<file path="config.mk">
export PLATFORM = ihp-sg13g2
export DESIGN_NAME = abft_tile_ctrl
export DESIGN_NICKNAME = d
export VERILOG_FILES = /design/src/rtl/abft_tile_ctrl.sv
export SDC_FILE = /design/constraint.sdc
export NUM_CORES = 1
export LEC_CHECK = 0
export CELL_PAD_IN_SITES_DETAIL_PLACEMENT = 0
export CELL_PAD_IN_SITES_GLOBAL_PLACEMENT = 2
export CORE_MARGIN = 20
export CORE_UTILIZATION = 38
export DETAILED_ROUTE_END_ITERATION = 10
export DONT_BUFFER_PORTS = 1
export HOLD_SLACK_MARGIN = 0.02
export MAX_ROUTING_LAYER = Metal4
export PLACE_DENSITY_LB_ADDON = 0.1
export SLEW_MARGIN = 20
export SYNTH_ARGS = -nofsm -noshare
export SYNTH_HDL_FRONTEND = slang
export SYNTH_SLANG_ARGS = --single-unit
</file>
<file path="constraint.sdc">
create_clock -name clk_i -period 1.8 [get_ports clk_i]
set_clock_uncertainty 0.15 [all_clocks]
set_input_delay 0.09 -clock clk_i [delete_from_list [all_inputs] [get_ports clk_i]]
set_output_delay 0.09 -clock clk_i [all_outputs]
set_load 0.005 [all_outputs]
</file>
<file path="src/rtl/abft_tile_ctrl.sv">
// Tile sequencer for the ABFT column-checksum accumulator array: clear, feed rows, drain, check.
// Optional ABFT_ERR_CNT_EN builds a saturating failing-tile counter on err_cnt_o.
module abft_tile_ctrl #(
   parameter int unsigned arraySize    = 4,
   parameter int unsigned addressWidth = 3,
   parameter int unsigned memAddrWidth = 8,
   parameter int unsigned zBits        = 12
) (
   input  logic                          clk_i,
   input  logic                          rst_i,
   input  logic                          start_i,
   input  logic [memAddrWidth-1:0]       base_addr_i,
   input  logic [arraySize*zBits-1:0]    chk_in_i,
   output logic                          busy_o,
   output logic                          done_o,
   output logic                          rd_en_o,
   output logic [memAddrWidth-1:0]       rd_addr_o,
   input  logic                          rd_gnt_i,
   output logic                          acc_rst_o,
   output logic                          acc_valid_o,
   input  logic [arraySize*zBits-1:0]    z_bus_i,
   output logic                          err_o,
   output logic [arraySize-1:0]          err_mask_o,
   output logic [7:0]                    err_cnt_o
);

   typedef enum logic [2:0] {
      StIdle,
      StClear,
      StFeed,
      StDrain0,
      StDrain1,
      StCheck,
      StDone
   } state_e;

   state_e                     state_q, state_d;
   logic [memAddrWidth-1:0]    base_q, base_d;
   logic [arraySize*zBits-1:0] chk_q, chk_d;
   logic [addressWidth-1:0]    cnt_q, cnt_d;
   logic [memAddrWidth-1:0]    addr_hold_q, addr_hold_d;
   logic                       acc_valid_q, acc_valid_d;
   logic                       err_q, err_d;
   logic [arraySize-1:0]       err_mask_q, err_mask_d;
   logic [arraySize-1:0]       mismatch;
   logic [memAddrWidth-1:0]    feed_addr;

   // Row address wraps naturally at memAddrWidth bits.
   assign feed_addr = base_q + memAddrWidth'(cnt_q);

   always_comb begin
      mismatch = '0;
      for (int unsigned k = 0; k < arraySize; k++) begin
         mismatch[k] = (z_bus_i[k*zBits +: zBits] != chk_q[k*zBits +: zBits]);
      end
   end

   always_comb begin
      state_d     = state_q;
      base_d      = base_q;
      chk_d       = chk_q;
      cnt_d       = cnt_q;
      addr_hold_d = addr_hold_q;
      err_d       = err_q;
      err_mask_d  = err_mask_q;
      busy_o      = (state_q != StIdle);
      done_o      = 1'b0;
      rd_en_o     = 1'b0;
      acc_rst_o   = 1'b0;
      rd_addr_o   = addr_hold_q;

      unique case (state_q)
         StIdle: begin
            if (start_i) begin
               base_d     = base_addr_i;
               chk_d      = chk_in_i;
               err_d      = 1'b0;
               err_mask_d = '0;
               state_d    = StClear;
            end
         end
         StClear: begin
            acc_rst_o = 1'b1;
            cnt_d     = '0;
            state_d   = StFeed;
         end
         StFeed: begin
            rd_en_o     = 1'b1;
            rd_addr_o   = feed_addr;
            addr_hold_d = feed_addr;
            if (rd_gnt_i) begin
               cnt_d = cnt_q + 1'b1;
               if (cnt_q == addressWidth'(arraySize - 1)) begin
                  state_d = StDrain0;
               end
            end
         end
         StDrain0: state_d = StDrain1;
         StDrain1: state_d = StCheck;
         StCheck: begin
            err_mask_d = mismatch;
            err_d      = |mismatch;
            state_d    = StDone;
         end
         StDone: begin
            done_o  = 1'b1;
            state_d = StIdle;
         end
         default: state_d = StIdle;
      endcase

      acc_valid_d = rd_en_o & rd_gnt_i;
   end

   always_ff @(posedge clk_i or posedge rst_i) begin
      if (rst_i) begin
         state_q     <= StIdle;
         base_q      <= '0;
         chk_q       <= '0;
         cnt_q       <= '0;
         addr_hold_q <= '0;
         acc_valid_q <= 1'b0;
         err_q       <= 1'b0;
         err_mask_q  <= '0;
      end else begin
         state_q     <= state_d;
         base_q      <= base_d;
         chk_q       <= chk_d;
         cnt_q       <= cnt_d;
         addr_hold_q <= addr_hold_d;
         acc_valid_q <= acc_valid_d;
         err_q       <= err_d;
         err_mask_q  <= err_mask_d;
      end
   end

   assign acc_valid_o = acc_valid_q;
   assign err_o       = err_q;
   assign err_mask_o  = err_mask_q;

`ifdef ABFT_ERR_CNT_EN
   logic [7:0] err_cnt_q, err_cnt_d;

   always_comb begin
      err_cnt_d = err_cnt_q;
      if ((state_q == StDone) && err_q && (err_cnt_q != 8'hFF)) begin
         err_cnt_d = err_cnt_q + 8'd1;
      end
   end

   always_ff @(posedge clk_i or posedge rst_i) begin
      if (rst_i) begin
         err_cnt_q <= '0;
      end else begin
         err_cnt_q <= err_cnt_d;
      end
   end

   assign err_cnt_o = err_cnt_q;
`else
   assign err_cnt_o = '0;
`endif

endmodule

</file>
==> flow_summary.ini, run 1 <==
[layout]
drive_gt1_share_pct = 6.378
fin_nets = 545
antenna_cells = 0
syn_to_final_growth_pct = 29.60
final_core_util_pct = 51.09

[drt]
ant_nets = 0
wl_mm = 13.52
drt_iter0_drc = 51
vias = 2479
drt-vias-per-instance = 5.647
dr.pass1.iters = 4
drt-wirelength-per-cell_microns = 30.79
drc = 0

[sta]
post-route-period-util_pct = 94.68
fin_setup_tns_ps = 0
fin_crit_ps = 1704
drv_fanout = 1
slew_headroom_pct = 89.64
hold_viol = 0
max_freq_mhz = 586.8
setup_viol = 0
tightest_slew_ps = 259.7
rsz0062_at_grt = false
hold_ws_ps = 100.6
slew_violations = 0
worst_slack_ps = 95.75

[placement]
routabilityCongestion = 0.6840
dp_hpwl_mm = 10.30
pre_cts_ws_ps = 457.2
numPortBuffers = 0

[synth]
synthTopCellsByArea = dfrbpq_1 55%, mux2_1 15%, xor2_1 11%
synth_top_area_cell = dfrbpq_1
synth_top_area_share_pct = 55.47
syn_area_sq_um = 6711
yosysSeqAreaShare_pct = 55.47
netlist_instances = 307
synth_cell_types = 30
syn_area_per_cell_sq_um = 21.86
ys_ff_latch = 76
synth_flop_cell = dfrbpq_1
synth_warnings = 1

[global_route]
grt_max_degree = 17
grt_use_total_pct = 8.864
antenna_found_initial = 0
grt_pass1_vias = 2870
grt_overflow = 0
grt_first_pass_wirelength_mm = 20.87

[power]
p_total_mw = 6.704
leakage_nw = 596.2
power_density_nw_per_um2 = 770.8
vdd_drop_max_uv = 7132

[die]
io-pin-count = 134
die-area_sq_um = 29890
row_count = 34
die_w_microns = 172.9
n_tap_cell = 0
initial_utilization_pct = 39.42
coreArea_sq_um = 17030
die_height_microns = 172.9

[critical_path]
reg2reg_from = chk_q[35]
cp_max_fo = 2
crit_type = reg -> reg
rrSetupSlack_ps = 100
cp_slowest_cell = dlygate4sd3_1
cp-end-kind = register
cp-start-kind = register
slowest_delay_ps = 400
cp_cell_sequence = xor2_1 > nor4_1 > dlygate4sd3_1 > nand3_1 > nand2b_1 > dlygate4sd3_1 > nand2_1
rr_worst_depth = 7
cp.arrival_ps = 1770
worst_ep_required_time_ps = 1870
timing.rr.end = err_mask_o[2]
crit_top_cell = dlygate4sd3_1

[job]
maxCapViolations = 0

[cts]
clkLatencyLatePin_ps = 330
root_buffer = buf_4
clk_pin_slew_worst_paths_ps = 30
clock-sinks = 76
numCtsBuffers = 17
h-tree-depth = 4
cts_buffer_depth = 2
cts_tree = done

[outcome]
status = finished with violations
violations = fanout limit

[hold_path]
hold_end = chk_q[14]
min_path_type = in -> reg
min_from = chk_in_i[14]
hold_path_depth = 2
[repair_timing]
action / 4_1_cts / 5_1_grt
hold buffers: 88 / 5
endpoints found under the setup margin: 0 / 3
setup buffers: 0 / 2
endpoints found under the hold margin: 72 / 2
gates resized for setup: 0 / 3
[cells in the final DEF (no fill, tap or decap)]
cell type | synthesis | final
a22oi_1 | 1 | 1
xnor2_1 | 8 | 8
nor2_1 | 6 | 6
nand2b_1 | 7 | 7
nand4_1 | 2 | 2
o21ai_1 | 13 | 13
buf_2 | 1 | 1
nand3_1 | 10 | 10
nand2_1 | 23 | 23
dfrbpq_1 | 76 | 76
or3_2 | 1 | 1
a21o_1 | 1 | 1
nor2_2 | 1 | 1
buf_1 | 8 | 27
a21oi_1 | 7 | 7
xor2_1 | 49 | 49
nor3_1 | 3 | 3
inv_4 | 1 | 1
mux2_1 | 56 | 56
tielo | 1 | 8
buf_4 | 3 | 1
nand2_2 | 1 | 1
and2_1 | 2 | 2
nor2b_1 | 2 | 2
inv_1 | 5 | 9
dlygate4sd2_1 | 0 | 1
buf_8 | 5 | 17
dlygate4sd3_1 | 0 | 91
nor4_2 | 2 | 4
nand3b_1 | 1 | 1
a21oi_2 | 1 | 1
nor4_1 | 10 | 8
[cell usage after synthesis, types with 2 or more instances]
master,instances
nand2_1,23
inv_1,5
nand4_1,2
mux2_1,56
nor2b_1,2
xor2_1,49
nor2_1,6
nor3_1,3
buf_1,8
dfrbpq_1,76
a21oi_1,7
nor4_2,2
buf_8,5
buf_4,3
o21ai_1,13
nor4_1,10
nand3_1,10
and2_1,2
xnor2_1,8
nand2b_1,7
[worst max path at each step]
stage,cells after the start,slack [ps],endpoint,startpoint
3_3_place_gp,5,480,addr_hold_q[6],cnt_q[0]
3_5_place_dp,5,460,chk_q[3],state_q[0]
2_1_floorplan,1,30,acc_valid_o,rst_i
5_1_grt,7,10,err_mask_o[2],chk_q[35]
6_report,7,100,err_mask_o[2],chk_q[35]
4_1_cts,7,40,err_mask_o[1],chk_q[22]
[cells by family (layout without fill, tap and decap cells)]
group | Yosys count | count (layout) | share of synthesized area, %
XOR/XNOR | 57 | 57 | 12.33
multiplexers | 56 | 56 | 15.14
buffers and inverters | 23 | 148 | 3.974
AND/OR/NAND/NOR | 71 | 71 | 9.705
AO/OA/AOI/OAI | 23 | 23 | 3.271
flip-flops | 76 | 76 | 55.47
other | 1 | 8 | 0.1081
[state kept, by name, summed over array words and instances, names as in the netlist]
signal / cells
err_o: 1
acc_valid_o: 1
addr_hold_q: 8
err_mask_o: 4
chk_q: 48
state_q: 3
cnt_q: 3
base_q: 8
[layout make-up]
type                    instances  area (sq um)
inverters                       6         38.10
fillers                       913          8328
repair buffers                121          1729
clock inverters                 4         21.77
clock buffers                  17         391.9
flip-flops and latches         76          3723
tie cells                       8         58.06
multi-input cells             207          2736
[through the flow]
| step | area, sq um | std cells |
|---|---|---|
| 2_1_floorplan | 6762 | 314 |
| 3_3_place_gp | 6748 | 324 |
| 3_5_place_dp | 6748 | 324 |
| 4_1_cts | 8598 | 433 |
| 5_1_grt | 8698 | 439 |
| 6_report | 8698 | 439 |
[power by group]
part	switching [mW]	internal, mW
Combinational	0.684	1.11
Sequential	0.373	3.43
Clock	0.439	0.675
[worst max-delay path: cells and delay by family, from the launching register on]
family / cells / cell delay [ps]
xor gates and xnor gates: 1 / 100
buffers and inverters: 2 / 770
DFF: 1 / 190
and+or+nand+nor: 4 / 380
[per-layer routing]
metal	vias up	GRT usage [%]	wire length [microns]
Metal3	6	10.52	6375
Metal2	1115	15.55	7124
Metal1	1358	-	-
Metal5	-	-	0
Metal4	0	0	15
No activity file was read; power rests on OpenSTA's default activity.
==> run 2: changes to the inputs <==
--- a/config.mk
+++ b/config.mk
@@ -11,8 +11,8 @@
 export CORE_UTILIZATION = 38
 export DETAILED_ROUTE_END_ITERATION = 10
 export DONT_BUFFER_PORTS = 1
+export GPL_TIMING_DRIVEN = 0
 export HOLD_SLACK_MARGIN = 0.02
-export MAX_ROUTING_LAYER = Metal4
 export PLACE_DENSITY_LB_ADDON = 0.1
 export SLEW_MARGIN = 20
 export SYNTH_ARGS = -nofsm -noshare
==> run 2 against run 1 <==
The flow finishes with violations (hold timing, fanout limit). Design area rose by 1.6%. Sequential power barely moved. Count of clock-buffer cells in the layout stayed put. Core utilization increased by 0.83 points. Hold slack lost 120 ps. Register-to-register slack is essentially flat. Worst setup slack worse by 11 ps. Cell count is 2.3% higher. Combinational power is 5% higher. Clock power about the same. Largest cell class unchanged. Die area is the same. Largest power group unchanged.
==> flow_summary.ini, run 2 (synthesis gave the netlist of run 1 again) <==
[sta]
hold_viol = 2
slew_headroom_pct = 89.35
rsz0062_at_grt = false
tightest_slew_ps = 267.1
max_freq_mhz = 583.1
fin_crit_ps = 1715
hold_ws_ps = -17.89
drv_fanout = 1
post-route-period-util_pct = 95.27
setup_viol = 0
slew_violations = 0

[drt]
drt_iter0_drc = 78
wl_mm = 14.30
drc = 0
drt-vias-per-instance = 5.661
ant_nets = 0
drt-wirelength-per-cell_microns = 31.84
vias = 2542
dr.pass1.iters = 3

[cts]
h-tree-depth = 4
clock-sinks = 76
clk_pin_slew_worst_paths_ps = 30
numCtsBuffers = 17
cts_buffer_depth = 2
clkLatencyLatePin_ps = 330
cts_tree = done
root_buffer = buf_4

[die]
io-pin-count = 134
coreArea_sq_um = 17030
die-area_sq_um = 29890
row_count = 34
die_w_microns = 172.9
initial_utilization_pct = 39.42
n_tap_cell = 0
die_height_microns = 172.9

[power]
leakage_nw = 593.2
combPwrFrac_pct = 27.6
power_density_nw_per_um2 = 769.8
vdd_drop_max_uv = 12530
p_clk_share_pct = 16.5
p_total_mw = 6.805
pwr-share-seq_pct = 55.9
p_sw_mw = 1.538
power.internal_mw = 5.266
p_sw_share_pct = 22.60

[critical_path]
rrSetupSlack_ps = 90
cp_top_family = buffers and inverters
worst_ep_required_time_ps = 1860
cp_slowest_cell = dlygate4sd3_1
crit_type = reg -> reg
cp-end-kind = register
cp-start-kind = register
crit_top_cell = dlygate4sd3_1
reg2reg_from = chk_q[28]
rr_worst_depth = 7
critPathBufInv = 2
cp_cell_sequence = xor2_1 > nor4_1 > dlygate4sd3_1 > nand3_1 > nand2b_1 > dlygate4sd3_1 > nand2_1
timing.rr.end = err_mask_o[2]
cp_max_fo = 2
slowest_delay_ps = 400
cp.arrival_ps = 1780

[layout]
antenna_cells = 0
fin_nets = 555
drive_gt1_share_pct = 7.795
largest_register_ff_count = 48
syn_to_final_growth_pct = 31.71
reg_top3 = chk_q: 48 flops, addr_hold_q: 8 flops, base_q: 8 flops
largest_register = chk_q
final_common_cell = dlygate4sd3_1
nFillCells = 888
mostFrequentLayoutCells = 90 x dlygate4sd3_1, 76 x dfrbpq_1, 56 x mux2_1, 49 x xor2_1, 30 x buf_1
final_area_sq_um = 8840

[placement]
numPortBuffers = 0
place_area_sq_um = 6915
dp_hpwl_mm = 10.85
routabilityCongestion = 0.5509

[outcome]
violations = hold timing, fanout limit
status = finished with violations

[global_route]
antenna_found_initial = 0
grt_max_degree = 17
grt_first_pass_wirelength_mm = 21.68
grt_overflow = 0
grt_pass1_vias = 2975
grt_use_total_pct = 6.658

[hold_path]
min_path_type = in -> reg
min_from = z_bus_i[38]
hold_path_depth = 4
hold_end = err_mask_o[3]

[job]
maxCapViolations = 0
run 2: cell types whose count changed in the layout (fill, tap and decap cells not counted):
cell / delta
buf_1: +3
buf_2: +1
buf_4: +3
buf_8: +4
dlygate4sd3_1: -1
nor4_1: +1
nor4_2: -1
run 2: worst max path at each step:
stage                          start             end  slack (ps)  depth (start not counted)
after floorplan                rst_i     acc_valid_o          30                          1
after global placement         rst_i       chk_q[30]        -550                          1
after detailed placement  state_q[0]  addr_hold_q[7]         330                          6
after CTS                  chk_q[39]           err_o          40                          7
after global routing      state_q[0]    rd_addr_o[7]          10                          6
final                      chk_q[28]   err_mask_o[2]          90                          7
run 2: tightest hold or removal path, stage by stage:
cell,delay [ps]
xor2_1,70
nor4_1,50
nand4_1,90
and2_1,100
run 2: layer usage:
layer   global-route usage [%]  up-vias  wire [microns]
Metal2                   15.22     1153            7286
Metal5                       0        -               0
Metal4                       0        0              11
Metal3                   11.76        8            6996
Metal1                       -     1381               -
run 2: through the flow:
stage                     TNS [ps]  cells  worst slack (ps)  utilization, %
after floorplan                  0    314             30.96               -
after global placement      -40260    314            -550.9           39.72
after detailed placement         0    335             331.2           40.61
after CTS                        0    444             41.26           51.48
after global routing             0    449             13.52           51.92
final                            0    449             85.09           51.92
run 2: power groups by stage:
stage,clock network [mW],registers (mW),logic (mW)
after floorplan,0,3.73,1.42
after global placement,0,3.84,1.64
after detailed placement,0,3.82,1.72
after CTS,1.16,3.81,1.88
after global routing,1.22,3.88,2.08
final,1.12,3.80,1.88
run 2: area by class of cell:
| cell class | instances | area (sq um) | share of cell area, % |
|---|---|---|---|
| Sequential cell | 76 | 3723 | 42.12 |
| Multi-Input combinational cell | 207 | 2725 | 30.83 |
| Timing Repair Buffer | 114 | 1653 | 18.70 |
| Clock buffer | 17 | 391.9 | 4.433 |
| Buffer | 17 | 228.6 | 2.586 |
| Tie cell | 8 | 58.06 | 0.6568 |
| Inverter | 6 | 38.10 | 0.4310 |
| Clock inverter | 4 | 21.77 | 0.2463 |
run 2: repair_timing:
item | CTS | global route
endpoints found under the hold margin | 70 | 2
setup endpoints to repair | 0 | 6
hold buffers | 88 | 4
gates resized for setup | 0 | 3
setup buffers | 0 | 2
==> run 3: changes to the inputs <==
--- a/config.mk
+++ b/config.mk
@@ -12,7 +12,6 @@
 export DETAILED_ROUTE_END_ITERATION = 10
 export DONT_BUFFER_PORTS = 1
 export GPL_TIMING_DRIVEN = 0
-export HOLD_SLACK_MARGIN = 0.02
 export PLACE_DENSITY_LB_ADDON = 0.1
 export SLEW_MARGIN = 20
 export SYNTH_ARGS = -nofsm -noshare
==> constraint.sdc (replaced) <==
create_clock -name clk_i -period 1.8 [get_ports clk_i]
set_clock_uncertainty 0.15 [all_clocks]
set_input_delay 0.09 -clock clk_i [delete_from_list [all_inputs] [get_ports clk_i]]
set_output_delay 0.09 -clock clk_i [all_outputs]
set_load 0.05 [all_outputs]
==> run 3 against run 2 <==
The flow still finishes with violations (hold timing, fanout limit). Core utilization grew 0.92 points. Flip-flop and latch count is the same. Design area grew 1.8%. Routed wire length grew 2.2%. Sequential share of layout area shrank 0.57 points. Via count grew 2.1%. Count of clock-buffer cells in the layout is the same. Combinational power grew 24%. Maximum frequency shrank 3.9%. Non-clock buffer count grew 15. Critical endpoint is now rd_addr_o[7].
==> flow_summary.ini, run 3 (synthesis gave the netlist of run 1 again) <==
[cts]
numCtsBuffers = 17
cts_buffer_depth = 2
clk_pin_slew_worst_paths_ps = 30
cts_tree = done
root_buffer = buf_4
clock-sinks = 76
clkLatencyLatePin_ps = 330
h-tree-depth = 4

[power]
power.internal_mw = 5.365
leakage_nw = 584.8
p_sw_mw = 1.956
combPwrFrac_pct = 31.8
p_sw_share_pct = 26.71
p_clk_share_pct = 15.4
vdd_drop_max_uv = 14700
pwr-share-seq_pct = 52.8
power_density_nw_per_um2 = 813.9

[die]
initial_utilization_pct = 39.42
die_w_microns = 172.9
n_tap_cell = 0
coreArea_sq_um = 17030
io-pin-count = 134
die_height_microns = 172.9
row_count = 34
die-area_sq_um = 29890

[placement]
dp.cells = 335
numPortBuffers = 0
dp_hpwl_mm = 10.85
routabilityCongestion = 0.5509
place_area_sq_um = 6915

[critical_path]
cp-start-kind = register
crit_start = base_q[1]
reg2reg_from = chk_q[28]
cp_max_fo = 4
cp-end-kind = output pin
crit_type = reg -> out
cp.arrival_ps = 1550
worst_ep_required_time_ps = 1560
rrSetupSlack_ps = 100

[sta]
slew_headroom_pct = 72.00
setup_viol = 0
rsz0062_at_grt = true
max_freq_mhz = 560.1
hold_viol = 2
tightest_slew_ps = 702.0
fin_crit_ps = 1785
slew_violations = 0
drv_fanout = 1
post-route-period-util_pct = 99.19
hold_ws_ps = -16.15

[layout]
fin_nets = 570
mostFrequentLayoutCells = 88 x dlygate4sd3_1, 68 x dfrbpq_1, 56 x mux2_1, 49 x xor2_1, 44 x buf_1
syn_to_final_growth_pct = 34.04
final_core_util_pct = 52.83
layout.cells.non_filler = 464
drive_gt1_share_pct = 10.34
final_area_sq_um = 8996
final_common_cell = dlygate4sd3_1
largest_register = chk_q
reg_top3 = chk_q: 48 flops, addr_hold_q: 8 flops, base_q: 8 flops
largest_register_ff_count = 48
antenna_cells = 0

[drt]
wl_metal4_microns = 27
drt-vias-per-instance = 5.595
drt-wirelength-per-cell_microns = 31.49
metal2Wirelength_mm = 7.436
dr.pass1.iters = 4
vias = 2596
ant_nets = 0
route.metal3.wl_mm = 7.147
wl_mm = 14.61
drc = 0
drt_iter0_drc = 75

[global_route]
grt_overflow = 0
grt_pass1_vias = 2999
antenna_found_initial = 0
grt_use_total_pct = 6.733
grt_first_pass_wirelength_mm = 21.95
grt_max_degree = 17

[outcome]
violations = hold timing, fanout limit
status = finished with violations

[job]
maxCapViolations = 0

[hold_path]
min_path_type = in -> reg
min_from = z_bus_i[36]
## run 3: cell count changes in the layout (fill, tap and decap cells not counted)
cell | before | now
a21oi_1 | 7 | 5
a21oi_2 | 1 | 3
buf_1 | 30 | 44
buf_4 | 4 | 5
buf_8 | 21 | 23
dfrbpq_1 | 76 | 68
dfrbpq_2 | 0 | 8
dlygate4sd3_1 | 90 | 88
## run 3: power groups by stage
stage | combinational [mW] | clock [mW] | sequential, mW
3_5_place_dp | 2.03 | 0 | 3.90
2_1_floorplan | 1.73 | 0 | 3.80
5_1_grt | 2.53 | 1.22 | 3.94
4_1_cts | 2.29 | 1.16 | 3.88
6_report | 2.33 | 1.12 | 3.87
3_3_place_gp | 1.95 | 0 | 3.91
## run 3: metrics by stage
step	setup slack [ps]	power (mW)	TNS [ps]
floorplan	30.96	5.525	0
global placement	-550.9	5.863	-40260
detailed placement	-92.70	5.926	-262.5
CTS	7.145	7.330	0
global route	-93.97	7.699	-349.9
finish	14.58	7.322	0
## run 3: layout make-up
type / instances / area, sq um
plain buffers: 17 / 228.6
clock buffers: 17 / 391.9
clock inverters: 4 / 21.77
fillers: 886 / 8031
inverters: 6 / 38.10
multi-input cells: 207 / 2736
flip-flops and latches: 76 / 3738
tie cells: 8 / 58.06
repair buffers: 129 / 1784
## run 3: final timing paths
path / to / depth (start not counted)
worst max-delay path: rd_addr_o[7] / 6
worst min-delay path: err_mask_o[3] / 4
worst max register to register: err_mask_o[2] / 7
worst min register to register: chk_q[20] / 1
max in group asynchronous: cnt_q[0] / 5
min in group asynchronous: err_o / 3
## run 3: critical path, cell delays in order, from the launching register on
cell	delay [ps]
dfrbpq_2	200
a22oi_1	80
or3_2	190
buf_1	80
a21oi_2	80
xnor2_1	70
o21ai_1	510
## run 3: what timing repair did
| item | in CTS | in global routing |
|---|---|---|
| pin swaps | 4 | 7 |
| setup buffers | 9 | 13 |
| setup endpoints to repair | 13 | 9 |
| hold buffers | 88 | 2 |
| gates resized for setup | 13 | 6 |
| hold endpoints to repair | 70 | 1 |
## run 3: per-layer routing
metal	up-vias	GRT usage [%]	share of wire, %
Metal1	1409	-	-
Metal4	0	0	0.18
Metal5	-	0	0
Metal2	1181	15.39	51
Metal3	6	11.90	49
